--- src/rtl/ula_seq.sv ---
// ula_seq: registered ULA with single-cycle ALU ops and optional iterative shift-add multiply
// Build option: define ULA_MUL_EN to compile in the MUL state and datapath (opcode 111).
// Ports:
//   Clock, Resetn       rising-edge clock, asynchronous active-low reset
//   Start, Operacao     launch request and operation select
//   A, Buswires         operands; Buswires[SHW-1:0] is the SHL amount
//   Ulaout              registered result, held until the next Done
//   Busy, Done          multicycle-in-progress, one-cycle result pulse
//   Zero/Neg/Carry/Ovf  status flags, updated only with Done
module ula_seq #(
    parameter int WIDTH = 16,
    localparam int SHW = $clog2(WIDTH)
) (
    input  logic             Clock,
    input  logic             Resetn,
    input  logic             Start,
    input  logic [WIDTH-1:0] A,
    input  logic [WIDTH-1:0] Buswires,
    input  logic [2:0]       Operacao,
    output logic [WIDTH-1:0] Ulaout,
    output logic             Busy,
    output logic             Done,
    output logic             Zero,
    output logic             Neg,
    output logic             Carry,
    output logic             Ovf
);
    logic [WIDTH:0] sum, dif, shl;
    logic [WIDTH-1:0] res, nres;
    logic cy, ov, nc, nv, cap;
    always_comb begin
        sum = {1'b0, A} + {1'b0, Buswires};
        dif = {1'b0, A} - {1'b0, Buswires};
        shl = {1'b0, A} << Buswires[SHW-1:0];
        res = '0;
        cy = 1'b0;
        ov = 1'b0;
        case (Operacao)
            3'b000: begin
                res = sum[WIDTH-1:0];
                cy = sum[WIDTH];
                ov = (A[WIDTH-1] == Buswires[WIDTH-1]) && (sum[WIDTH-1] != A[WIDTH-1]);
            end
            3'b001: begin
                res = dif[WIDTH-1:0];
                cy = dif[WIDTH];
                ov = (A[WIDTH-1] != Buswires[WIDTH-1]) && (dif[WIDTH-1] != A[WIDTH-1]);
            end
            3'b010: res = A & Buswires;
            3'b011: res = A | Buswires;
            3'b100: res = A ^ Buswires;
            3'b101: res = {{(WIDTH-1){1'b0}}, $signed(A) < $signed(Buswires)};
            3'b110: begin
                res = shl[WIDTH-1:0];
                // bit WIDTH holds the last bit shifted out; a zero shift leaves it 0
                cy = shl[WIDTH];
            end
            default: res = '0;
        endcase
    end
`ifdef ULA_MUL_EN
    typedef enum logic {IDLE, MUL} state_t;
    state_t state, state_n;
    logic [2*WIDTH-1:0] mcand, acc, acc_n;
    logic [WIDTH-1:0] mplier;
    logic [SHW-1:0] cnt;
    assign acc_n = acc + (mplier[0] ? mcand : '0);
    assign Busy = (state == MUL);
    always_comb begin
        state_n = state;
        cap = 1'b0;
        nres = res;
        nc = cy;
        nv = ov;
        if (state == IDLE) begin
            if (Start && Operacao == 3'b111) state_n = MUL;
            else cap = Start;
        end else if (cnt == SHW'(WIDTH-1)) begin
            state_n = IDLE;
            cap = 1'b1;
            nres = acc_n[WIDTH-1:0];
            nc = |acc_n[2*WIDTH-1:WIDTH];
            nv = 1'b0;
        end
    end
    always_ff @(posedge Clock or negedge Resetn) begin
        if (!Resetn) state <= IDLE;
        else state <= state_n;
    end
    // operands reload every idle cycle, so the values present on the Start edge are the ones kept
    always_ff @(posedge Clock or negedge Resetn) begin
        if (!Resetn) begin
            mcand <= '0;
            mplier <= '0;
            acc <= '0;
            cnt <= '0;
        end else if (state == IDLE) begin
            mcand <= {{WIDTH{1'b0}}, A};
            mplier <= Buswires;
            acc <= '0;
            cnt <= '0;
        end else begin
            mcand <= mcand << 1;
            mplier <= mplier >> 1;
            acc <= acc_n;
            cnt <= cnt + 1'b1;
        end
    end
`else
    assign Busy = 1'b0;
    assign cap = Start;
    assign nres = res;
    assign nc = cy;
    assign nv = ov;
`endif
    always_ff @(posedge Clock or negedge Resetn) begin
        if (!Resetn) begin
            Ulaout <= '0;
            Done <= 1'b0;
            Zero <= 1'b0;
            Neg <= 1'b0;
            Carry <= 1'b0;
            Ovf <= 1'b0;
        end else begin
            Done <= cap;
            if (cap) begin
                Ulaout <= nres;
                Zero <= (nres == '0);
                Neg <= nres[WIDTH-1];
                Carry <= nc;
                Ovf <= nv;
            end
        end
    end
endmodule
--- config.mk ---
export PLATFORM = asap7
export DESIGN_NAME = ula_seq
export DESIGN_NICKNAME = d
export VERILOG_FILES = /design/src/rtl/ula_seq.sv
export SDC_FILE = /design/constraint.sdc
export NUM_CORES = 1
export LEC_CHECK = 0
export BUFFER_PORTS_ARGS = -buffer_cell BUFx4_ASAP7_75t_R
export CORE_MARGIN = 2.5
export CORE_UTILIZATION = 30
export CORNER = TC
export CTS_BUF_LIST = BUFx8_ASAP7_75t_R
export DETAILED_ROUTE_END_ITERATION = 8
export SLEW_MARGIN = 20
export SYNTH_ARGS = -nofsm -noshare
export SYNTH_HDL_FRONTEND = slang
export SYNTH_SLANG_ARGS = --single-unit
--- constraint.sdc ---
# times in ps, capacitances in fF
create_clock -name Clock -period 1540 [get_ports Clock]
set_input_delay 77 -clock Clock [delete_from_list [all_inputs] [get_ports Clock]]
set_output_delay 77 -clock Clock [all_outputs]
set_load 1 [all_outputs]
# Word level (Yosys, flattened, before mapping)
# Index checks and enable logic that the tools add are counted.
[totals] reg_bits=21 input_bits=38 elab_cells=30
[op_classes] addsub=2 n_lt_le_gt_ge=1 n_eq_ne=10 shift=1 muxes=3 bitwise=3 reduce_logical=4
[op_table] op="$pmux W16 S7" count=1
[op_table] op="$add A16 B16 Y17" count=1
[op_table] op="$shl A16 B4 Y17" count=1
[op_table] op="$sub A16 B16 Y17" count=1
[op_table] op="$and A16 B16 Y16" count=1
[op_table] op="$logic_not A16 Y1" count=1
[op_table] op="$lt A16 B16 Y1" count=1
[op_table] op="$or A16 B16 Y16" count=1
[op_table] op="$xor A16 B16 Y16" count=1
[op_table] op="$eq A3 B3 Y1 const B" count=3
[op_table] op="$eq A3 B2 Y1 const B" count=2
[op_table] op="$eq A3 B1 Y1 const B" count=1
[op_table] op="$logic_not A3 Y1" count=1
[op_table] op="$ne A1 B1 Y1" count=3
[op_table] op="$pmux W1 S3" count=1
[op_table] op="$logic_and A1 B1 Y1" count=2
[op_table] op="$pmux W1 S2" count=1
[op_table] op="$eq A1 B1 Y1" count=1

# Logic depth before layout (Yosys ltp)
# Gate-level depths: netlist of run 1.
[depth] word_depth=4 mapped_depth=14

# Worst setup path after synthesis of run 1
# No wires, ideal clock.
[synth_timing] kind="in2reg" start="input port Buswires[0]" end="register Zero" setup_ps=21.5 t_arrival_ps=540.1 t_required_ps=1518.5 path_slack_ps=978.4 path_stages=14 n_path_buf=3 cell_sequence="BUFx3 > BUFx2 > BUFx2 > AND2x2 > FAx1 > MAJx2 > MAJx2 > AO221x1 > XNOR2x2 > OA211x2 > AND5x1 > AND5x1 > AND5x1 > AO32x2"
[synth_via] elab_chain_len=3
[synth_rtl] element="start, declared" line_no="18" source="input logic [WIDTH-1:0] Buswires,"
[synth_rtl] element="$sub A16 B16 Y17, or another cell as far along" line_no="33" source="dif = {1'b0, A} - {1'b0, Buswires};"
[synth_rtl] element="$pmux W16 S7 *" line_no="38" source="case (Operacao)"
[synth_rtl] element="$logic_not A16 Y1 *" line_no="128" source="Zero <= (nres == '0);"
[synth_rtl] element="end signal, assigned" line_no="128"
[synth_rtl] element="end, declared" line_no="23" source="output logic Zero,"
# Mark *: on every way between the ends. The rest lies on a longest branch, timed or not.
# A chain may end at the register's enable or synchronous reset.

# Final worst setup path of run 1
[layout_timing] start="input port Buswires[2]" end="register Zero"
# Same word-level chain as after synthesis.

==> results of run 1 <==
[per-stage QoR]
| stage | instances | instance area, um^2 | power [W] | util | hold WS, ps |
|---|---|---|---|---|---|
| 2_1_floorplan | 595 | 65.4 | 0.0000637 | - | 55.8 |
| 3_3_place_gp | 710 | 70.1 | 0.0000741 | 0.336 | 58.5 |
| 3_5_place_dp | 710 | 70.1 | 0.0000742 | 0.336 | 59.4 |
| 4_1_cts | 714 | 70.7 | 0.0000860 | 0.339 | 37.4 |
| 5_1_grt | 714 | 70.7 | 0.0000893 | 0.339 | 36.0 |
| 6_report | 714 | 70.7 | 0.0000858 | 0.339 | 36.5 |
[state kept, by name (all words and copies together) (netlist names)]
| name | cells |
|---|---|
| Zero | 1 |
| Carry | 1 |
| Done | 1 |
| Ulaout | 16 |
| Ovf | 1 |
[critical path, delay by kind of cell]
family	cells	cell delay, ps
buffers and inverters	2	119
XOR/XNOR	1	29
AO/OA/AOI/OAI	3	88
adder cells (fa/ha/maj)	2	91
AND/OR/NAND/NOR	3	123
[kinds of logic (layout without fill, tap and decap cells)]
family	Yosys count	count (layout)	synth area share
fa+ha+maj	37	37	0.0766
compound gates	189	189	0.349
buf+inv	109	122	0.107
simple gates	179	179	0.249
other cells	2	21	0.00136
flops	20	20	0.117
xor+xnor	40	40	0.0998
[routing by layer]
metal,up-vias,global-route usage
M7,-,0
M6,0,0
M5,0,0.0148
M4,36,0.0133
M3,319,0.0970
M2,3077,0.133
M1,2081,-
[placed cells by master (no fill, tap or decap), types with 11 or more instances in the layout]
master       instances
MAJx2               35
NOR2x1              22
AND2x2              27
AO21x1              33
TIEHIx1             20
AO221x1             12
INVx1               59
AOI21x1             15
DFFASRHQNx1         20
OA211x2             37
XNOR2x2             24
OR3x1               34
OR2x2               13
BUFx4               58
XOR2x2              14
AND3x1              11
OA21x2              45
NAND2x1             54
[synthesized netlist by cell type, types with 5 or more instances]
cell type | instances | share of area
AND2x2 | 27 | 0.037
AND3x1 | 11 | 0.015
AND4x1 | 5 | 0.0079
AO21x1 | 33 | 0.045
AO221x1 | 12 | 0.027
AO32x1 | 9 | 0.016
AOI21x1 | 15 | 0.027
AOI221x1 | 7 | 0.022
AOI22x1 | 6 | 0.014
BUFx2 | 33 | 0.037
BUFx3 | 6 | 0.0081
BUFx6f | 6 | 0.014
DFFASRHQNx1 | 20 | 0.12
INVx1 | 59 | 0.040
MAJx2 | 35 | 0.071
NAND2x1 | 54 | 0.073
NOR2x1 | 22 | 0.030
OA211x2 | 37 | 0.067
OA21x2 | 45 | 0.071
OAI21x1 | 9 | 0.016
OR2x2 | 13 | 0.018
OR3x1 | 34 | 0.046
OR4x1 | 6 | 0.0095
XNOR2x2 | 24 | 0.060
XOR2x2 | 14 | 0.035
[power by group]
group / switching [W] / total [W] / leakage [nW] / internal [W]
Sequential: 0.000000742 / 0.0000158 / 3.54 / 0.0000151
Clock: 0.00000502 / 0.0000119 / 0.793 / 0.00000689
Combinational: 0.0000289 / 0.0000580 / 47.0 / 0.0000291
[how the worst min path moves through the flow]
stage,startpoint,endpoint,slack (ps)
6_report,Resetn,Ovf,37
5_1_grt,Resetn,Ovf,36
4_1_cts,Resetn,Carry,37
3_5_place_dp,Carry,Carry,59
3_3_place_gp,Carry,Carry,58
2_1_floorplan,Resetn,Carry,56
[cell type report]
type,instances,area share
Multi-Input combinational cell,445,0.707
Sequential cell,20,0.107
Timing Repair Buffer,58,0.0837
Tap cell,106,0.0437
Inverter,60,0.0373
Tie cell,21,0.0130
Clock buffer,3,0.00742
Clock inverter,1,0.00103
==> out/metrics.csv, run 1 <==
metric,value,unit
regArea,7.58,um^2
drt_iter0_drc,214,
port_buffers,58,
ios,60,
yosys_warnings,1,
cts_buffers,3,
wl_m3,801,um
clock_sinks,20,
cp_max_fo,26,
dieHeight,19.7,um
drt.antenna.violating_nets,0,
route.vias.total,5513,
preCtsSetupSlack,985,ps
status,"finished, final reports clean",
finalMaxSlewViolations,0,
slowest_stage,INVx1,
wl_m2,721,um
wire_per_inst,2.51,um
core-area,209,um^2
die_w,19.7,um
hold_buffers,0,
viasPerCell,7.72,
path_clk_slew,15,ps
grt_setup_unrepaired,no,
critPathKind,in -> reg,
worstSkewPairLatency,45,ps
wl_m4,202,um
gp_congestion,0.576,
antenna_cells,0,
totalWireLength,1790,um
dominantRegCellSynth,DFFASRHQNx1,
cp.arrival,538,ps
die_area,387,um^2
cts-root-buf,BUFx8,
row_count,53,
multi_input_area,50.0,um^2
ir_drop,0.479,mV
cts.repair.resized,0,
grt_pass1_wl,2650,um
worst_path_most_repeated_cell,AND5x1,
cp-endpoint,Zero,
worstReg2RegStart,Ulaout[15],
cts_tree,built,
drt_pass1_iterations,4,
layout_setup_ws,1029,ps
drive_gt1_frac,0.444,
reg2reg_depth,2,
path_cells,BUFx4 > INVx1 > MAJx2 > MAJx2 > AO221x1 > XNOR2x2 > OA211x2 > AND5x1 > AND5x1 > AND5x1 > AO32x2,
nets,648,
r2r_slack,1423,ps
ys_types,47,
clock.fmax,1960,MHz
nFillCells,1068,
grt_max_degree,48,
cts_buffer_depth,2,
fin_tns_setup,0,ps
fin_crit,511,ps
ys_seq_area_frac,0.117,
top_layer,M5,
clock_skew,0,ps
avgSynthCellArea,0.112,um^2
yosys_register_bits,20,
required,1567,ps
timing.critical_path.from,Buswires[2],
hpwl,1460,um
finalSetupViolCount,0,
maxCapViolCount,0,
startpoint_type,primary input,
drc,0,
grt_overflow_total,0,
finalCritPeriodShare,0.332,
cellLeakagePower,51.3,nW
first_global_vias,4642,
async_flop_share,1.00,
tightest_slew,170,ps
start_util,0.309,
netlist_area,64.6,um^2
hold_viol_final,0,
worstHoldPathType,in -> async,
area_delta_synth_final,9.58,%
syn_inst,576,
end_kind,flop,
p_per_area,1210,nW/um^2
regToRegEndpoint,Ulaout[15],
slew_headroom,0.467,
critPathMaxStageDelay,81,ps
grt_use_total,0.0532,
post-cts-setup-buffers,0,
htreeDepth,1,
(Power assumes the default switching activity.)
==> inputs of run 2 (changes only) <==
==> constraint.sdc (replaced) <==
# times in ps, capacitances in fF
create_clock -name Clock -period 444 [get_ports Clock]
set_input_delay 22.2 -clock Clock [delete_from_list [all_inputs] [get_ports Clock]]
set_output_delay 22.2 -clock Clock [all_outputs]
set_load 1 [all_outputs]
==> out/metrics.csv, run 2 (synthesis results as in run 1) <==
metric,value,unit,change
status,"finished, final reports clean",,unchanged
hold_viol_final,0,,unchanged
wire_per_inst,2.40,um,was 2.51 um
required,470,ps,was 1567 ps
regToRegEndpoint,Ulaout[15],,unchanged
p_int,0.000180,W,was 0.0000511 W
whs,8.42,ps,was 36.5 ps
worst_path_most_repeated_cell,AND5x1,,unchanged
slowest_stage,MAJx2,,was INVx1
start_util,0.309,,unchanged
drive_gt1_frac,0.464,,was 0.444
swShare,0.397,,was 0.404
dieHeight,19.7,um,unchanged
wl_m4,192,um,was 202 um
finalMaxSlewViolations,0,,unchanged
final_cell_mix,"59 x INVx1, 58 x BUFx4, 54 x NAND2x1",,unchanged
port_buffers,58,,unchanged
cp_max_fo,3,,was 26
row_count,53,,unchanged
cts_tree,built,,unchanged
grt_setup_unrepaired,no,,unchanged
end_kind,flop,,unchanged
startpoint_type,primary input,,unchanged
reg2reg_depth,2,,unchanged
gp_congestion,0.571,,was 0.576
hpwl,1490,um,was 1460 um
first_global_vias,4815,,was 4642
cts_buffers,3,,unchanged
ios,60,,unchanged
grt_use_total,0.0532,,about the same
cp.arrival,411,ps,was 538 ps
drc,0,,unchanged
wl_m3,813,um,was 801 um
final_cells,737,,was 714
clockPowerShare,0.129,,was 0.139
maxCapViolCount,0,,unchanged
holdPathEnd,Done,,
clock_sinks,20,,unchanged
cts-root-buf,BUFx8,,unchanged
drt_pass1_iterations,4,,unchanged
post-cts-setup-buffers,0,,unchanged
area_delta_synth_final,12.8,%,was 9.58%
fin_tns_setup,0,ps,unchanged
p_comb_frac,0.687,,was 0.676
p_per_area,4110,nW/um^2,was 1210 nW/um^2
route.vias.total,5538,,was 5513
layout_setup_ws,59.0,ps,was 1029 ps
hp-start,Start,,
path_clk_slew,14,ps,was 15 ps
hold_path_depth,1,,
grt_pass1_wl,2670,um,was 2650 um
antenna_cells,0,,unchanged
worstReg2RegStart,Ulaout[15],,unchanged
worstHoldPathType,in -> reg,,was in -> async
die_area,387,um^2,unchanged
drt.antenna.violating_nets,0,,unchanged
clock_skew,0,ps,unchanged
critPathKind,in -> reg,,unchanged
critPathMaxStageDelay,42,ps,was 81 ps
slew_headroom,0.741,,was 0.467
cts_buffer_depth,2,,unchanged
grt_max_degree,33,,was 48
largest_reg_flops,16,,unchanged
cts.repair.resized,0,,unchanged
fin_crit,385,ps,
r2r_slack,325,ps,was 1423 ps
drt_iter0_drc,140,,was 214
dp.cells,731,,was 710
ir_drop,1.76,mV,was 0.479 mV
htreeDepth,1,,unchanged
die_w,19.7,um,unchanged
nets,672,,was 648
finalSetupViolCount,0,,unchanged
path_cells,BUFx4 > INVx1 > AND2x4 > FAx1 > MAJx2 > MAJx2 > AO221x1 > XNOR2x2 > OA211x2 > AND5x1 > AND5x1 > AND5x1 > AO32x2,,was BUFx4 > INVx1 > MAJx2 > MAJx2 > AO221x1 > XNOR2x2 > OA211x2 > AND5x1 > AND5x1 > AND5x1 > AO32x2
totalWireLength,1770,um,was 1790 um
viasPerCell,7.51,,was 7.72
clock.fmax,2600,MHz,
finalCritPeriodShare,0.867,,
regMostFlops,Ulaout,,unchanged
worstSkewPairLatency,44,ps,was 45 ps
cellLeakagePower,54.2,nW,was 51.3 nW
wl_m2,698,um,was 721 um
core-area,209,um^2,unchanged
pwr-share-seq,0.184,,was 0.185
preCtsSetupSlack,9.90,ps,was 985 ps
final_common_cell,INVx1,,unchanged
tightest_slew,82.9,ps,was 170 ps
p_switching,0.000119,W,was 0.0000347 W
grt_overflow_total,0,,unchanged
[run 2: cell type report]
cell class              instances  area (um^2)
repair buffers                 82         8.03
tie cells                      21        0.919
fillers                      1054          136
multi-input cells             445         50.1
well taps                     106         3.09
clock buffers                   3        0.525
flip-flops and latches         20         7.58
inverters                      60         2.64
[run 2: per-stage QoR]
stage / total power [W] / instance area (um^2) / utilization
2_1_floorplan: 0.000223 / 66.0 / -
3_3_place_gp: 0.000262 / 72.1 / 0.346
3_5_place_dp: 0.000262 / 72.1 / 0.346
4_1_cts: 0.000300 / 72.8 / 0.349
5_1_grt: 0.000311 / 72.8 / 0.349
6_report: 0.000299 / 72.8 / 0.349
[run 2: what timing repair did]
action                                  4_1_cts  5_1_grt
hold endpoints to repair                     20        0
endpoints found under the setup margin        0        0
hold buffers                                  3        0
[run 2: critical path, delay by kind of cell]
family	cells	cell delay, ps
AO/OA/AOI/OAI	3	86
AND/OR/NAND/NOR	4	132
buffers and inverters	2	35
XOR/XNOR	1	29
adder cells (fa/ha/maj)	3	104
[run 2: per-layer routing]
metal  vias up  part of all wire  GRT usage
M6           0                 0          0
M7           -                 0          0
M5           0             0.038     0.0150
M2        3055              0.39      0.126
M1        2129                 -          -
M4          40              0.11     0.0173
M3         314              0.46     0.0996
[run 2: how the worst max path moves through the flow]
stage | startpoint | endpoint | slack, ps | cells after the start
after floorplan | Buswires[0] | Zero | -5 | 14
final | A[0] | Zero | 59 | 13
after global routing | A[0] | Zero | 48 | 13
after CTS | A[0] | Zero | 59 | 13
after detailed placement | A[0] | Zero | 10 | 13
after global placement | A[0] | Zero | 12 | 13
[run 2: power by group through the flow]
| stage | Clock (W) | Combinational, W | Sequential [W] |
|---|---|---|---|
| global route | 0.0000403 | 0.000216 | 0.0000554 |
| CTS | 0.0000388 | 0.000206 | 0.0000551 |
| detailed placement | 0 | 0.000206 | 0.0000560 |
| floorplan | 0 | 0.000167 | 0.0000557 |
| finish | 0.0000386 | 0.000206 | 0.0000550 |
| global placement | 0 | 0.000206 | 0.0000559 |
==> inputs of run 3 (changes only) <==
--- a/config.mk
+++ b/config.mk
@@ -6,7 +6,7 @@
 export NUM_CORES = 1
 export LEC_CHECK = 0
 export BUFFER_PORTS_ARGS = -buffer_cell BUFx4_ASAP7_75t_R
-export CORE_MARGIN = 2.5
+export CORE_MARGIN = 1
 export CORE_UTILIZATION = 30
 export CORNER = TC
 export CTS_BUF_LIST = BUFx8_ASAP7_75t_R
==> out/metrics.csv, run 3 (synthesis results as in run 1) <==
metric,value,unit,change
hold_viol_final,0,,unchanged
status,"finished, final reports clean",,unchanged
ir_drop,2.17,mV,was 1.76 mV
drive_gt1_frac,0.464,,unchanged
nFillCells,1072,,was 1054
core-area,213,um^2,was 209 um^2
grt_max_degree,33,,unchanged
fin_crit,388,ps,was 385 ps
cellLeakagePower,54.5,nW,was 54.2 nW
cp_max_fo,3,,unchanged
startpoint_type,primary input,,unchanged
port_buffers,58,,unchanged
holdPathEnd,Done,,unchanged
path_buf_inv,2,,unchanged
layout_setup_ws,56.4,ps,was 59.0 ps
antenna_cells,0,,unchanged
cts-root-buf,BUFx8,,unchanged
ios,60,,unchanged
area_delta_synth_final,13.2,%,was 12.8%
path_depth,13,,unchanged
dieHeight,16.7,um,was 19.7 um
hold_buffers,3,,unchanged
clock.fmax,2580,MHz,was 2600 MHz
finalSetupViolCount,0,,unchanged
reg2reg_depth,2,,unchanged
grt_setup_unrepaired,no,,unchanged
p_per_area,4210,nW/um^2,was 4110 nW/um^2
die_w,16.7,um,was 19.7 um
critPathKind,in -> reg,,unchanged
cts_buffers,3,,unchanged
slowest_stage,MAJx2,,unchanged
first_global_vias,4739,,was 4815
cts_buffer_depth,2,,unchanged
hp-start,Start,,unchanged
drt_pass1_iterations,4,,unchanged
drt_iter0_drc,184,,was 140
worstSkewPairLatency,45,ps,was 44 ps
grt_pass1_wl,2560,um,was 2670 um
regArea,7.58,um^2,unchanged
path_cells,BUFx4 > INVx1 > AND2x4 > FAx1 > MAJx2 > MAJx2 > AO221x1 > XNOR2x2 > OA211x2 > AND5x1 > AND5x1 > AND5x1 > AO32x2,,unchanged
required,471,ps,was 470 ps
clock_skew,0,ps,unchanged
path_clk_slew,15,ps,was 14 ps
final_cell_mix,"59 x INVx1, 58 x BUFx4, 54 x NAND2x1",,unchanged
hpwl,1410,um,was 1490 um
preCtsSetupSlack,9.90,ps,about the same
post-cts-setup-buffers,0,,unchanged
drt.antenna.violating_nets,0,,unchanged
nets,671,,was 672
multi_input_area,50.1,um^2,unchanged
row_count,54,,was 53
worstReg2RegStart,Ulaout[15],,unchanged
final_common_cell,INVx1,,unchanged
maxCapViolCount,0,,unchanged
hold_path_depth,1,,unchanged
critPathMaxStageDelay,42,ps,about the same
slew_headroom,0.741,,about the same
largest_reg_flops,16,,unchanged
route.vias.total,5504,,was 5538
wire_per_inst,2.28,um,was 2.40 um
regToRegEndpoint,Ulaout[15],,unchanged
cp.arrival,414,ps,was 411 ps
gp_congestion,0.564,,was 0.571
cts_tree,built,,unchanged
drc,0,,unchanged
worstHoldPathType,in -> reg,,unchanged
die_area,278,um^2,was 387 um^2
finalCritPeriodShare,0.873,,was 0.867
totalWireLength,1690,um,was 1770 um
fin_area,73.1,um^2,was 72.8 um^2
tightest_slew,82.8,ps,was 82.9 ps
regMostFlops,Ulaout,,unchanged
clock_sinks,20,,unchanged
start_util,0.303,,was 0.309
cts.repair.resized,0,,unchanged
end_kind,flop,,unchanged
path_delay_family,simple AND/OR/NAND/NOR gates,,unchanged
finalMaxSlewViolations,0,,unchanged
worst_path_most_repeated_cell,AND5x1,,unchanged
grt_overflow_total,0,,unchanged
dpl_cell_area,72.2,um^2,was 72.1 um^2
r2r_slack,325,ps,about the same
htreeDepth,1,,unchanged
viasPerCell,7.45,,was 7.51
grt_use_total,0.0709,,was 0.0532
-- run 3: worst reg2reg max path: cells and delay by family (launching register included) --
| kind | cells | stage delay [ps] |
|---|---|---|
| AOI/OAI and AO/OA | 1 | 12 |
| and+or+nand+nor | 1 | 28 |
| DFF | 1 | 62 |
-- run 3: metrics by stage --
step                      power (W)  cells  setup TNS, ps  hold slack [ps]  utilization
after floorplan            0.000223    595          -4.70             1.04            -
after global placement     0.000261    732              0             32.3        0.338
after detailed placement   0.000261    732              0             32.1        0.338
after CTS                  0.000308    739              0             10.2        0.343
after global routing       0.000319    739              0             9.96        0.343
final                      0.000308    739              0             7.96        0.343
-- run 3: report_power, final --
| part | switching, W | internal (W) |
|---|---|---|
| combinational | 0.000101 | 0.000105 |
| sequential | 0.00000260 | 0.0000524 |
| clock | 0.0000167 | 0.0000305 |
| total | 0.000120 | 0.000188 |
-- run 3: metal layers --
| metal | up-vias | global-route usage | wire [um] |
|---|---|---|---|
| M1 | 2128 | - | - |
| M2 | 3013 | 0.180 | 688 |
| M3 | 327 | 0.141 | 809 |
| M4 | 36 | 0.00981 | 151 |
| M5 | 0 | 0.0122 | 38 |
| M6 | 0 | 0 | 0 |
| M7 | - | 0 | 0 |
-- run 3: worst max path at each step --
stage                end  slack [ps]        start
floorplan           Zero          -5  Buswires[0]
global placement    Zero          13         A[0]
detailed placement  Zero          10         A[0]
CTS                 Zero          60         A[0]
global route        Zero          49         A[0]
finish              Zero          56         A[0]
-- run 3: cell type report --
class                      count  share of cell area
inverter                      60              0.0361
tie                           21              0.0126
timing repair buffer          81               0.110
tap                          108              0.0431
clock buffer                   4             0.00957
multi-input combinational    445               0.685
sequential                    20               0.104
